Note: the PDK is modified. The flow below ran on ASAP7 with modified .lib files, in which the cells' delays, pin capacitances and power were randomly rescaled. The results are therefore not those of the original ASAP7. The other PDK files (.lef, .gds, wire RC) are unchanged.

--- src/rtl/mem_wb_stage.sv ---
`default_nettype none
// ============================================================================
// Module   : mem_wb_stage
// Purpose  : Memory-access stage plus MEM/WB pipeline register of the 5-stage
//            core. Performs the data-memory load/store for the instruction in
//            EXE/MEM and presents the register-file writeback port one cycle
//            later. Supports pipeline stall (hold) and flush (bubble).
// Revision : 1.0  initial release
// ----------------------------------------------------------------------------
// Ports
//   clk          in   rising-edge clock for all state
//   rst          in   asynchronous active-high reset
//   stall        in   hold all stage state, suppress memory write
//   flush        in   load a bubble into MEM/WB, suppress memory write
//   wen_in       in   register-write enable from EXE/MEM
//   alu_in       in   ALU result / memory address from EXE/MEM
//   waddr_in     in   destination register from EXE/MEM
//   rdata2_in    in   store data from EXE/MEM
//   memRead_in   in   load request
//   memWrite_in  in   store request
//   memtoReg_in  in   select load data for writeback
//   wb_wen       out  register-file write enable
//   wb_waddr     out  register-file write address
//   wb_wdata     out  register-file write data
//   wb_memtoReg  out  registered memtoReg (for forwarding)
//   wb_alu       out  registered ALU result
// ============================================================================
module mem_wb_stage #(
  parameter int DSIZE  = 16,
  parameter int ASIZE  = 4,
  parameter int MEM_AW = 8
) (
  input  logic             clk,
  input  logic             rst,
  input  logic             stall,
  input  logic             flush,
  input  logic             wen_in,
  input  logic [DSIZE-1:0] alu_in,
  input  logic [ASIZE-1:0] waddr_in,
  input  logic [DSIZE-1:0] rdata2_in,
  input  logic             memRead_in,
  input  logic             memWrite_in,
  input  logic             memtoReg_in,
  output logic             wb_wen,
  output logic [ASIZE-1:0] wb_waddr,
  output logic [DSIZE-1:0] wb_wdata,
  output logic             wb_memtoReg,
  output logic [DSIZE-1:0] wb_alu
);

  localparam int DEPTH = 1 << MEM_AW;

  logic [DSIZE-1:0]  mem [DEPTH];
  logic [DSIZE-1:0]  mem_q;
  logic [MEM_AW-1:0] mem_addr;
  logic              mem_we;
  logic              mem_re;

  // Upper ALU bits are ignored, so addresses wrap modulo the memory depth.
  assign mem_addr = alu_in[MEM_AW-1:0];

  // Writes are blocked during reset as well as stall/flush; reset never
  // clears the array, so contents persist across it.
  assign mem_we = memWrite_in & ~stall & ~flush & ~rst;
  assign mem_re = memRead_in  & ~stall & ~flush;

  // Data memory: no reset so it maps onto block RAM.
  always_ff @(posedge clk) begin
    if (mem_we) begin
      mem[mem_addr] <= rdata2_in;
    end
  end

  // Load register. Non-blocking capture gives read-first behaviour: a
  // same-edge store to the same address returns the old word.
  always_ff @(posedge clk or posedge rst) begin
    if (rst) begin
      mem_q <= '0;
    end else if (mem_re) begin
      mem_q <= mem[mem_addr];
    end
  end

  // MEM/WB pipeline register: flush wins over stall.
  always_ff @(posedge clk or posedge rst) begin
    if (rst) begin
      wb_wen      <= 1'b0;
      wb_waddr    <= '0;
      wb_alu      <= '0;
      wb_memtoReg <= 1'b0;
    end else if (flush) begin
      wb_wen      <= 1'b0;
      wb_waddr    <= '0;
      wb_alu      <= '0;
      wb_memtoReg <= 1'b0;
    end else if (!stall) begin
      wb_wen      <= wen_in;
      wb_waddr    <= waddr_in;
      wb_alu      <= alu_in;
      wb_memtoReg <= memtoReg_in;
    end
  end

  assign wb_wdata = wb_memtoReg ? mem_q : wb_alu;

endmodule
`default_nettype wire

--- config.mk ---
export PLATFORM = asap7
export DESIGN_NAME = mem_wb_stage
export DESIGN_NICKNAME = d
export VERILOG_FILES = /design/src/rtl/mem_wb_stage.sv
export SDC_FILE = /design/constraint.sdc
export NUM_CORES = 2
export LEC_CHECK = 0
export BUFFER_PORTS_ARGS = -buffer_cell BUFx2_ASAP7_75t_R
export CAP_MARGIN = 15
export CORE_ASPECT_RATIO = 2
export CORE_MARGIN = 1
export CORE_UTILIZATION = 60
export CORNER = TC
export DETAILED_ROUTE_END_ITERATION = 12
export PLACE_DENSITY = 0.78
export SLEW_MARGIN = 20
export SYNTH_ARGS = -nofsm -noshare
export SYNTH_HDL_FRONTEND = slang
export SYNTH_SLANG_ARGS = --single-unit
export TC_NLDM_LIB_FILES = /design/modified/asap7sc7p5t_AO_RVT_TT_nldm_211120.lib /design/modified/asap7sc7p5t_INVBUF_RVT_TT_nldm_220122.lib /design/modified/asap7sc7p5t_OA_RVT_TT_nldm_211120.lib /design/modified/asap7sc7p5t_SIMPLE_RVT_TT_nldm_211120.lib /design/modified/asap7sc7p5t_SEQ_RVT_TT_nldm_220123.lib
--- constraint.sdc ---
# times in ps, capacitances in fF
create_clock -name clk -period 821 [get_ports clk]
set_input_delay 164.2 -clock clk [delete_from_list [all_inputs] [get_ports clk]]
set_output_delay 164.2 -clock clk [all_outputs]
set_load 3 [all_outputs]
--- asap7_excerpts/config.mk ---
# Some lines of asap7/config.mk
# A value set with ?= is a default, which the design's own settings replace.
export DONT_USE_CELLS          = *x1p*_ASAP7* *xp*_ASAP7*
export DONT_USE_CELLS          += SDF* ICG*
export IO_PLACER_H             ?= M4
export IO_PLACER_V             ?= M5
export PLACE_DENSITY ?= 0.60
export MIN_ROUTING_LAYER       ?= M2
export MIN_CLK_ROUTING_LAYER   ?= M4
export MAX_ROUTING_LAYER       ?= M7
--- asap7_excerpts/tech.lef ---
# Some lines of asap7/lef/asap7_tech_1x_201209.lef
LAYER M2
  TYPE ROUTING ;
  DIRECTION HORIZONTAL ;
  WIDTH 0.018 ;
  PITCH 0.045 0.036 ;
END M2
LAYER M3
  TYPE ROUTING ;
  DIRECTION VERTICAL ;
  PITCH 0.036 ;
  WIDTH 0.018 ;
END M3
LAYER M4
  TYPE ROUTING ;
  DIRECTION HORIZONTAL ;
  PITCH 0.048 ;
  WIDTH 0.024 ;
END M4
LAYER M5
  TYPE ROUTING ;
  DIRECTION VERTICAL ;
  PITCH 0.048 ;
  WIDTH 0.024 ;
END M5
LAYER M6
  TYPE ROUTING ;
  DIRECTION HORIZONTAL ;
  PITCH 0.064 ;
  WIDTH 0.032 ;
END M6
LAYER M7
  TYPE ROUTING ;
  DIRECTION VERTICAL ;
  PITCH 0.064 ;
  WIDTH 0.032 ;
  TYPE ROUTING ;
  DIRECTION VERTICAL ;
END M7
# Some lines of asap7/lef/asap7sc7p5t_28_R_1x_220121a.lef
SITE asap7sc7p5t
  CLASS CORE ;
  SIZE 0.054 BY 0.270 ;
END asap7sc7p5t
--- asap7_excerpts/setRC.tcl ---
# Some lines of asap7/setRC.tcl
# kohm/um and fF/um, for estimates until the routed wires are extracted.
set_layer_rc -layer M2 -resistance 4.62311E-02 -capacitance 1.84542E-01
set_layer_rc -layer M3 -resistance 3.63251E-02 -capacitance 1.53955E-01
set_layer_rc -layer M4 -resistance 2.03083E-02 -capacitance 1.89434E-01
set_layer_rc -layer M5 -resistance 1.93005E-02 -capacitance 1.71593E-01
set_layer_rc -layer M6 -resistance 1.18619E-02 -capacitance 1.76146E-01
set_layer_rc -layer M7 -resistance 1.25311E-02 -capacitance 1.47030E-01
set_wire_rc -signal -resistance 3.23151E-02 -capacitance 1.73323E-01
set_wire_rc -clock -resistance 5.13971E-02 -capacitance 1.44549E-01
--- asap7_excerpts/modified/cells.lib ---
/* Modified .lib (not the original ASAP7 values) */
/* An excerpt, not the whole library; the values are the modified ones that the flow read. It holds,
   for a selection of cell families, the type with the most instances after synthesis. Some cells of
   the worst setup path after layout are included. Delay tables are given for some arcs of that
   path, cut to the rows and columns near its slews and loads. Where several tables fit an arc's
   edges, the slowest sets its delay; tables that set no delay on this path are left out. The other
   tables are samples, cut to their first index points. Units and nominal conditions, the same in
   each file, are given once. Everything else is left out. */
/* /design/modified/asap7sc7p5t_AO_RVT_TT_nldm_211120.lib (modified) */
library (asap7sc7p5t_AO_RVT_TT_nldm_211120) {
  delay_model : table_lookup;
  capacitive_load_unit (1,ff);
  leakage_power_unit : "1pW";
  time_unit : "1ps";
  voltage_unit : "1V";
  nom_voltage : 0.7;
  lu_table_template (delay_template_7x7_x1) {
    variable_1 : input_net_transition;
    variable_2 : total_output_net_capacitance;
  }
  power_lut_template (power_template_7x7_x1) {
    variable_1 : input_transition_time;
    variable_2 : total_output_net_capacitance;
  }
  cell (AO21x1_ASAP7_75t_R) {
    area : 0.08748;
    leakage_power () {
      value : 92.2131;
    }
    pin (Y) {
      direction : output;
      function : "(A1 * A2) + (B)";
      timing () {
        related_pin : "A2";
        timing_sense : positive_unate;
        timing_type : combinational;
        cell_fall (delay_template_7x7_x1) {
          index_1 ("5, 10, 20, 40");
          index_2 ("0.72, 1.44");
          values ( \
            "20.2223, 23.4499", \
            "21.7434, 24.9749", \
            "24.9723, 28.1949", \
            "30.2554, 33.6164" \
          );
        }
      }
      internal_power () {
        related_pin : "B";
        when : "(!A1 * !A2)";
        rise_power (power_template_7x7_x1) {
          index_1 ("5, 10, 20");
          index_2 ("0.72, 1.44, 2.88");
          values ( \
            "0.0929862, 0.0967159, 0.0997694", \
            "0.089159, 0.092678, 0.0958438", \
            "0.0854091, 0.0883749, 0.0923698" \
          );
        }
      }
    }
    pin (A1) {
      direction : input;
      capacitance : 0.522663;
    }
    pin (A2) {
      direction : input;
      capacitance : 0.535819;
    }
    pin (B) {
      direction : input;
      capacitance : 0.536493;
    }
  }
}
/* /design/modified/asap7sc7p5t_INVBUF_RVT_TT_nldm_220122.lib (modified) */
library (asap7sc7p5t_INVBUF_RVT_TT_nldm_211120) {
  lu_table_template (delay_template_7x7_x1) {
    variable_1 : input_net_transition;
    variable_2 : total_output_net_capacitance;
  }
  cell (BUFx24_ASAP7_75t_R) {
    area : 0.4374;
    pin (Y) {
      direction : output;
      function : "A";
      timing () {
        related_pin : "A";
        timing_sense : positive_unate;
        timing_type : combinational;
        cell_fall (delay_template_7x7_x1) {
          index_1 ("10, 20, 40, 80");
          index_2 ("23.04, 46.08, 92.16, 184.32");
          values ( \
            "19.4781, 22.8686, 28.7608, 39.7239", \
            "21.8294, 25.2447, 31.1701, 42.093", \
            "26.6531, 30.0746, 36.0076, 46.8931", \
            "34.2852, 37.8335, 43.8401, 54.8469" \
          );
        }
      }
    }
    pin (A) {
      direction : input;
      capacitance : 2.51478;
    }
  }
  cell (BUFx2_ASAP7_75t_R) {
    area : 0.0729;
    leakage_power () {
      value : 113.234;
    }
    pin (Y) {
      direction : output;
      function : "A";
    }
    pin (A) {
      direction : input;
      capacitance : 0.571679;
    }
  }
  cell (BUFx8_ASAP7_75t_R) {
    area : 0.17496;
    pin (Y) {
      direction : output;
      function : "A";
      timing () {
        related_pin : "A";
        timing_sense : positive_unate;
        timing_type : combinational;
        cell_fall (delay_template_7x7_x1) {
          index_1 ("5, 10");
          index_2 ("5.76, 11.52");
          values ( \
            "16.4588, 18.84", \
            "17.604, 19.9827" \
          );
        }
      }
    }
    pin (A) {
      direction : input;
      capacitance : 0.911688;
    }
  }
  cell (INVx1_ASAP7_75t_R) {
    area : 0.04374;
    leakage_power () {
      value : 35.8112;
    }
    pin (Y) {
      direction : output;
      function : "!A";
      timing () {
        related_pin : "A";
        timing_sense : negative_unate;
        timing_type : combinational;
        cell_rise (delay_template_7x7_x1) {
          index_1 ("5, 10");
          index_2 ("0.72, 1.44, 2.88");
          values ( \
            "5.52572, 7.873, 12.4604", \
            "6.95949, 9.29272, 13.8503" \
          );
        }
      }
    }
    pin (A) {
      direction : input;
      capacitance : 0.663323;
    }
  }
}
/* /design/modified/asap7sc7p5t_OA_RVT_TT_nldm_211120.lib (modified) */
library (asap7sc7p5t_OA_RVT_TT_nldm_211120) {
  lu_table_template (delay_template_7x7_x1) {
    variable_1 : input_net_transition;
    variable_2 : total_output_net_capacitance;
  }
  cell (OA211x2_ASAP7_75t_R) {
    area : 0.11664;
    leakage_power () {
      value : 212.318;
    }
    pin (Y) {
      direction : output;
      function : "(A1 * B * C) + (A2 * B * C)";
      timing () {
        related_pin : "C";
        timing_sense : positive_unate;
        timing_type : combinational;
        when : "(A1 * A2 * B)";
        cell_fall (delay_template_7x7_x1) {
          index_1 ("80, 160, 320");
          index_2 ("1.44, 2.88");
          values ( \
            "56.4003, 60.0385", \
            "76.1191, 80.1639", \
            "104.21, 109.022" \
          );
        }
      }
    }
    pin (A1) {
      direction : input;
      capacitance : 0.654043;
    }
    pin (A2) {
      direction : input;
      capacitance : 0.692657;
    }
    pin (B) {
      direction : input;
      capacitance : 0.527708;
    }
    pin (C) {
      direction : input;
      capacitance : 0.541968;
    }
  }
  cell (OA21x2_ASAP7_75t_R) {
    area : 0.10206;
    pin (Y) {
      direction : output;
      function : "(A1 * B) + (A2 * B)";
      timing () {
        related_pin : "A2";
        timing_sense : positive_unate;
        timing_type : combinational;
        cell_fall (delay_template_7x7_x1) {
          index_1 ("20, 40, 80");
          index_2 ("1.44, 2.88, 5.76");
          values ( \
            "24.8718, 27.9194, 32.971", \
            "30.1682, 33.2334, 38.3064", \
            "37.7776, 41.0315, 46.2829" \
          );
        }
      }
    }
    pin (A1) {
      direction : input;
      capacitance : 0.743277;
    }
    pin (A2) {
      direction : input;
      capacitance : 0.783754;
    }
    pin (B) {
      direction : input;
      capacitance : 0.767356;
    }
  }
}
/* /design/modified/asap7sc7p5t_SIMPLE_RVT_TT_nldm_211120.lib (modified) */
library (asap7sc7p5t_SIMPLE_RVT_TT_nldm_211120) {
  lu_table_template (delay_template_7x7_x1) {
    variable_1 : input_net_transition;
    variable_2 : total_output_net_capacitance;
  }
  power_lut_template (power_template_7x7_x1) {
    variable_1 : input_transition_time;
    variable_2 : total_output_net_capacitance;
  }
  cell (AND3x1_ASAP7_75t_R) {
    area : 0.08748;
    leakage_power () {
      value : 128.973;
    }
    pin (Y) {
      direction : output;
      function : "(A * B * C)";
      timing () {
        related_pin : "B";
        timing_sense : positive_unate;
        timing_type : combinational;
        cell_fall (delay_template_7x7_x1) {
          index_1 ("10, 20, 40");
          index_2 ("2.88, 5.76");
          values ( \
            "19.1378, 26.6879", \
            "21.8668, 29.4392", \
            "26.1207, 33.7288" \
          );
        }
      }
    }
    pin (A) {
      direction : input;
      capacitance : 0.542575;
    }
    pin (B) {
      direction : input;
      capacitance : 0.508774;
    }
    pin (C) {
      direction : input;
      capacitance : 0.508107;
    }
  }
  cell (NAND2x1_ASAP7_75t_R) {
    area : 0.08748;
    leakage_power () {
      value : 91.2355;
    }
    pin (Y) {
      direction : output;
      function : "(!A) + (!B)";
      timing () {
        related_pin : "A";
        timing_sense : negative_unate;
        timing_type : combinational;
        cell_rise (delay_template_7x7_x1) {
          index_1 ("5, 10, 20");
          index_2 ("0.72, 1.44, 2.88");
          values ( \
            "12.3487, 15.8761, 22.7561", \
            "14.3901, 18.0333, 24.8903", \
            "18.7433, 22.3179, 29.2598" \
          );
        }
      }
    }
    pin (A) {
      direction : input;
      capacitance : 1.0694;
    }
    pin (B) {
      direction : input;
      capacitance : 1.06956;
    }
  }
  cell (NOR2x1_ASAP7_75t_R) {
    area : 0.08748;
    leakage_power () {
      value : 119.812;
    }
    pin (Y) {
      direction : output;
      function : "(!A * !B)";
      timing () {
        related_pin : "A";
        timing_sense : negative_unate;
        timing_type : combinational;
        cell_rise (delay_template_7x7_x1) {
          index_1 ("5, 10, 20");
          index_2 ("0.72, 1.44");
          values ( \
            "6.36236, 8.28569", \
            "7.39311, 9.33163", \
            "9.02966, 11.1867" \
          );
        }
      }
      internal_power () {
        related_pin : "B";
        rise_power (power_template_7x7_x1) {
          index_1 ("5, 10, 20");
          index_2 ("0.72, 1.44, 2.88");
          values ( \
            "0.25317, 0.258132, 0.261697", \
            "0.245144, 0.252778, 0.254896", \
            "0.239632, 0.243701, 0.24822" \
          );
        }
      }
    }
    pin (A) {
      direction : input;
      capacitance : 1.24169;
    }
    pin (B) {
      direction : input;
      capacitance : 1.2613;
    }
  }
  cell (OR3x1_ASAP7_75t_R) {
    area : 0.08748;
    leakage_power () {
      value : 105.702;
    }
    pin (Y) {
      direction : output;
      function : "(A) + (B) + (C)";
    }
    pin (A) {
      direction : input;
      capacitance : 0.526443;
    }
    pin (B) {
      direction : input;
      capacitance : 0.492225;
    }
    pin (C) {
      direction : input;
      capacitance : 0.49248;
    }
  }
  cell (OR4x1_ASAP7_75t_R) {
    area : 0.10206;
    pin (Y) {
      direction : output;
      function : "(A) + (B) + (C) + (D)";
      timing () {
        related_pin : "C";
        timing_sense : positive_unate;
        timing_type : combinational;
        cell_fall (delay_template_7x7_x1) {
          index_1 ("20, 40");
          index_2 ("0.72, 1.44");
          values ( \
            "40.6054, 44.8548", \
            "44.6181, 48.8538" \
          );
        }
      }
    }
    pin (A) {
      direction : input;
      capacitance : 0.530596;
    }
    pin (B) {
      direction : input;
      capacitance : 0.491151;
    }
    pin (C) {
      direction : input;
      capacitance : 0.487522;
    }
    pin (D) {
      direction : input;
      capacitance : 0.504836;
    }
  }
  cell (TIEHIx1_ASAP7_75t_R) {
    area : 0.04374;
    leakage_power () {
      value : 1.17496;
    }
    pin (H) {
      direction : output;
      function : "1";
    }
  }
}
/* /design/modified/asap7sc7p5t_SEQ_RVT_TT_nldm_220123.lib (modified) */
library (asap7sc7p5t_SEQ_RVT_TT_nldm_220123) {
  lu_table_template (delay_template_7x7) {
    variable_1 : input_net_transition;
    variable_2 : total_output_net_capacitance;
  }
  power_lut_template (passive_power_template_7x1) {
    variable_1 : input_transition_time;
  }
  cell (DFFHQNx1_ASAP7_75t_R) {
    area : 0.2916;
    leakage_power () {
      value : 273.387;
    }
    pin (QN) {
      direction : output;
      function : "IQN";
      timing () {
        related_pin : "CLK";
        timing_sense : non_unate;
        timing_type : rising_edge;
        cell_rise (delay_template_7x7) {
          index_1 ("5, 10, 20");
          index_2 ("0.72, 1.44, 2.88");
          values ( \
            "48.761, 53.8288, 62.0827", \
            "50.5558, 55.6293, 63.8849", \
            "53.9444, 59.0194, 67.2741" \
          );
        }
      }
    }
    pin (CLK) {
      direction : input;
      capacitance : 0.555441;
      internal_power () {
        when : "(!D * !QN)";
        fall_power (passive_power_template_7x1) {
          index_1 ("5, 10, 20");
          values ( \
            "0.441854, 0.439212, 0.43467" \
          );
        }
      }
    }
    pin (D) {
      direction : input;
      capacitance : 0.653822;
    }
    ff (IQN,IQNN) {
      clocked_on : "CLK";
      next_state : "!D";
    }
  }
}
Results with the modified .lib:
# Word-level counts from Yosys, hierarchy flattened
# Memory sizes are Yosys's and may differ from the RTL's. A register that Yosys moved wholly into a read port is not among the register bits.
# Cells that the tools add are included.
# word_totals
memories	1
inputBits	44
mem_bits_rw	4096
ff_bits	22
# mem_list
name	depth	word_bits	read_ports	rd_ports_with_merged_regs	write_ports	line_no	rtl
mem	256	16	1	1	1	53	logic [DSIZE-1:0] mem [DEPTH];
# classes
n_mux	11
n_eq_ne	1
n_bitwise	8
# op_table
op	n
$mux W16	3
$mux W4	2
$mux W1	6
$and A1 B1 Y1	5
$not A1 Y1	3
$ne A2 B1 Y1 const B	1

# Longest topological paths before layout
# logic_depth
word_depth	6
mapped_depth	14

# Worst setup path before layout
# OpenSTA, ideal clock, no wires.
# synth_path
kind	input -> register
start	input rst
end	memory mem[249][13]
path_slack_ps	320.2
stages	8
t_required_ps	799.0
t_arrival_ps	478.8
cell_sequence	INVx1 AND3x1 AND3x1 AND2x2 BUFx2 NAND2x1 BUFx2 AOI21x1
# synth_via
elab_chain_cells	4
# synth_rtl
item	line_no	rtl
from (decl)	34	input logic rst,
$not A1 Y1	64	assign mem_we = memWrite_in & ~stall & ~flush & ~rst;
$and A1 B1 Y1	64	
$mux W1	69	if (mem_we) begin
$mux W1 (not written as such)	70	mem[mem_addr] <= rdata2_in;
to (decl)	53	
# Every way passes these cells.

# The excerpt's cells in the synthesized netlist
# synth_cell_usage
cell_type	n	area_um2
AO21x1	4119	360.330
DFFHQNx1	4096	1194.394
NOR2x1	3366	294.458
NAND2x1	2273	198.842
BUFx2	2130	155.277
INVx1	1996	87.305
OA211x2	1942	226.515
AND3x1	1001	87.567
OR3x1	417	36.479
OA21x2	99	10.104
OR4x1	64	6.532
TIEHIx1	1	0.044
other types (19)	940	120.387
total	22444	2778.234

# Worst setup path after layout, arc by arc
# Extracted parasitics: loads include the wires, and delays are computed at the effective capacitance, not at the whole load.
# layout_path_start
kind	input -> register
input_arrival_ps	164.2
# layout_arcs
cell_type	pins	edge_in_out	wire_delay_in_ps	input_slew_ps	load_cap_fF	cell_delay_ps
BUFx8	A to Y	fall to fall	0.1	0.2	9.45	15.9
BUFx24	A to Y	fall to fall	3.1	15.5	50.67	19.0
BUFx3	A to Y	fall to fall	26.9	89.1	19.74	36.0
BUFx10	A to Y	fall to fall	5.9	41.7	40.52	24.1
BUFx24	A to Y	fall to fall	24.1	77.8	98.15	33.4
OA211x2	C to Y	fall to fall	59.2	186.8	0.56	78.3
OR3x1	C to Y	fall to fall	0.0	16.0	0.56	30.7
AND3x1	B to Y	fall to fall	0.0	15.8	2.90	20.4
OA21x2	A2 to Y	fall to fall	0.9	20.5	4.26	29.7
OR4x1	D to Y	fall to fall	1.9	20.7	1.64	46.3
OR4x1	C to Y	fall to fall	0.3	22.6	0.90	42.1
AO21x1	A2 to Y	fall to fall	0.1	16.3	0.71	23.7
# layout_path_end
t_arrival_ps	686.4
t_required_ps	910.4
path_slack_ps	224.0

Results with the modified .lib:
==> flow_metrics.py <==
metrics = {
    "finish": {
        "layout.cells.non_filler": 21920,
        "final_area_um2": 2792,
        "area_growth_pct": 0.4977,
        "fillers": 22220,
        "drive_gt1_share_pct": 16.48,
        "n_antenna_cell": 0,
        "most-common-layout-cells": "AO21x1 (4,119), DFFHQNx1 (4,096), NOR2x1 (3,366), NAND2x1 (2,273), INVx1 (1,995)",
        "mostFrequentLayoutCell": "AO21x1",
        "fin_nets": 20930,
    },
    "synthesis": {
        "yosys_register_bits": 4134,
        "synth-compound-area-share_pct": 23.70,
        "yosysWarningCount": 1,
        "synthFlopType": "DFFHQNx1",
        "syn-instance-count": 22440,
        "synth_xor_xnor_area_share_pct": 0,
        "netlist_area_um2": 2778,
        "synthAdderAreaFrac_pct": 0,
        "syn-mean-instance-area_um2": 0.1238,
        "synth_comb_area_leader": "compound AO/OA/AOI/OAI gates",
        "ys_seq_area_share_pct": 43.51,
        "ys_types": 31,
        "async_flop_share_pct": 0.9192,
        "synth-simple-area-share_pct": 23.37,
    },
    "power_and_ir_drop": {
        "swShare_pct": 28.50,
        "clkPwrFrac_pct": 44.0,
        "seqPwrFrac_pct": 45.7,
        "internal_power_mw": 7.499,
        "powerDensity_nw_per_um2": 3758,
        "max-vdd-ir-drop_uv": 3724,
        "p_sw_mw": 2.990,
        "power_leakage_nw": 2847,
        "p_comb_share_pct": 10.3,
    },
    "sta": {
        "hold_viol_final": 0,
        "skew_ps": 10.60,
        "fmaxAchievable_mhz": 1675,
        "finalSetupViolations": 0,
        "rsz0062_at_grt": "false",
        "finalCritPeriodShare_pct": 72.71,
        "tightest_slew_ps": 286.7,
        "hold_slack_ps": 57.04,
        "max_slew_margin_pct": 10.39,
        "drv_slew": 0,
        "final.min_clock_period_ps": 597.0,
        "setup_tns_ps": 0,
    },
    "route": {
        "dr_wl_m4_um": 10460,
        "drc": 0,
        "viasPerCell": 8.788,
        "dr.pass1.iters": 6,
        "vias": 192600,
        "routed_wl_um": 69870,
        "wl_m3_um": 34720,
        "dr.first_iter.drc_count": 6257,
        "avgRoutedWirePerCell_um": 3.188,
        "antenna_left": 0,
        "wl_m2_um": 21830,
    },
    "clock_network": {
        "ctsHtreeMaxLevel": 4,
        "hold_buffers": 0,
        "clkSinkCount": 4134,
        "insertion_delay_ps": 104,
        "clk_pin_slew_worst_paths_ps": 21,
        "clk_path_buf_depth": 4,
        "cts_tree": "built",
        "cts_setup_buffers": 0,
        "cts_made_buffers": 195,
        "cts-root-buf": "BUFx24",
        "ctsResizeCount": 0,
    },
    "critical_path": {
        "worstPathRequired_ps": 910,
        "path_cells": "BUFx8 > BUFx24 > BUFx3 > BUFx10 > BUFx24 > OA211x2 > OR3x1 > AND3x1 > OA21x2 > OR4x1 > OR4x1 > AO21x1",
        "r2r-start": "mem[243][5]",
        "cp_slowest_cell": "OA211x2",
        "crit_path_max_fanout": 115,
        "timing.rr.end": "mem_q[5]",
        "critPathKind": "primary input to flip-flop",
        "cpPeakStageDelay_ps": 78,
        "r2r_cells": 8,
        "startpoint_type": "primary input",
        "crit_buf_inv": 5,
        "r2r_setup_slack_ps": 480,
        "cp-end-kind": "flip-flop",
        "arrival_ps": 686,
        "critPathTopFamily": "simple AND/OR/NAND/NOR gates",
        "cp-startpoint": "alu_in[0]",
    },
    "place": {
        "gp_congestion": 0.6002,
        "port_buffers": 81,
        "dp.cells": 21560,
        "placed_cell_area_um2": 2682,
        "dpl.hpwl_um": 43200,
    },
    "die": {
        "die_w_um": 50.12,
        "core-area_um2": 4620,
        "ios": 82,
        "start_util_pct": 60.14,
        "placementRows": 356,
        "dieHeight_um": 98.23,
        "die_area_um2": 4923,
    },
    "grt": {
        "grt_max_degree": 170,
        "grt_pass1_wl_um": 100100,
        "gr-total-overflow": 0,
        "grt_pass1_vias": 165400,
        "grt.total_usage_pct": 16.29,
    },
    "worst_hold_path": {
        "hold_depth": 1,
        "min-delay-start": "mem[170][14]",
        "hold-path-endpoint": "mem[170][14]",
        "min_path_type": "flip-flop to flip-flop",
    },
    "run_status": {
        "outcome": "finished, final reports clean",
    },
    "run": {
        "drv_cap": 0,
    },
}
[power groups by stage]
stage	Sequential, mW	Clock (mW)	Combinational, mW
floorplan	4.91	0	0.912
global route	4.79	4.75	1.11
finish	4.79	4.62	1.08
detailed placement	4.92	0	1.06
CTS	4.81	4.60	1.06
global placement	4.92	0	1.05
[metal layers]
metal / share of wire, % / track usage [%]
M4: 15 / 4.359
M6: 0.050 / 0.01391
M5: 4.0 / 4.140
M7: 0.0029 / 0
M2: 31 / 36.29
M3: 50 / 34.51
[layout make-up]
cell class | count | area (um^2) | area share, %
tap | 891 | 25.98 | 0.9306
inverter | 1998 | 87.61 | 3.138
timing repair buffer | 527 | 56.59 | 2.027
clock inverter | 66 | 6.226 | 0.2230
tie | 38 | 1.662 | 0.05953
clock buffer | 274 | 97.72 | 3.500
sequential | 4134 | 1209 | 43.29
multi-input combinational | 13990 | 1307 | 46.83
[cell usage after synthesis, types with 64 or more instances]
cell      number  share of area, %
OA211x2     1942               8.2
DFFHQNx1    4096                43
AND3x1      1001               3.2
BUFx3        156              0.49
BUFx2       2130               5.6
OR3x1        417               1.3
OA33x2       284               1.5
AND2x2       191              0.60
OA21x2        99              0.36
NAND2x1     2273               7.2
OR4x1         64              0.24
AO21x1      4119                13
INVx1       1996               3.1
AND4x1        66              0.24
NOR2x1      3366                11
[per-stage QoR]
stage               utilization (%)  setup slack [ps]  total power, mW
floorplan                         -             320.2            5.824
global placement              58.06             152.8            5.973
detailed placement            58.06             156.1            5.979
CTS                           60.31             281.6            10.46
global route                  60.44             237.5            10.64
finish                        60.44             224.0            10.49
[worst max-delay path by stage]
stage	slack [ps]	end	depth (start not counted)
final	224	mem_q[0]	12
after detailed placement	156	mem[71][14]	8
after global routing	238	mem_q[0]	12
after CTS	282	mem[71][9]	9
after global placement	153	mem[143][11]	7
after floorplan	320	mem[249][13]	8
[flip-flops by register name (all words and copies together), names as in the netlist]
register and flops:
wb_alu 16, wb_memtoReg 1, mem_q 16, wb_wen 1, mem 4096, wb_waddr 4
[kinds of logic after synthesis]
logic type             Yosys count
AOI/OAI and AO/OA             6592
buffers and inverters         4320
DFF                           4134
other                            1
and+or+nand+nor               7397
(Power assumes the default switching activity.)
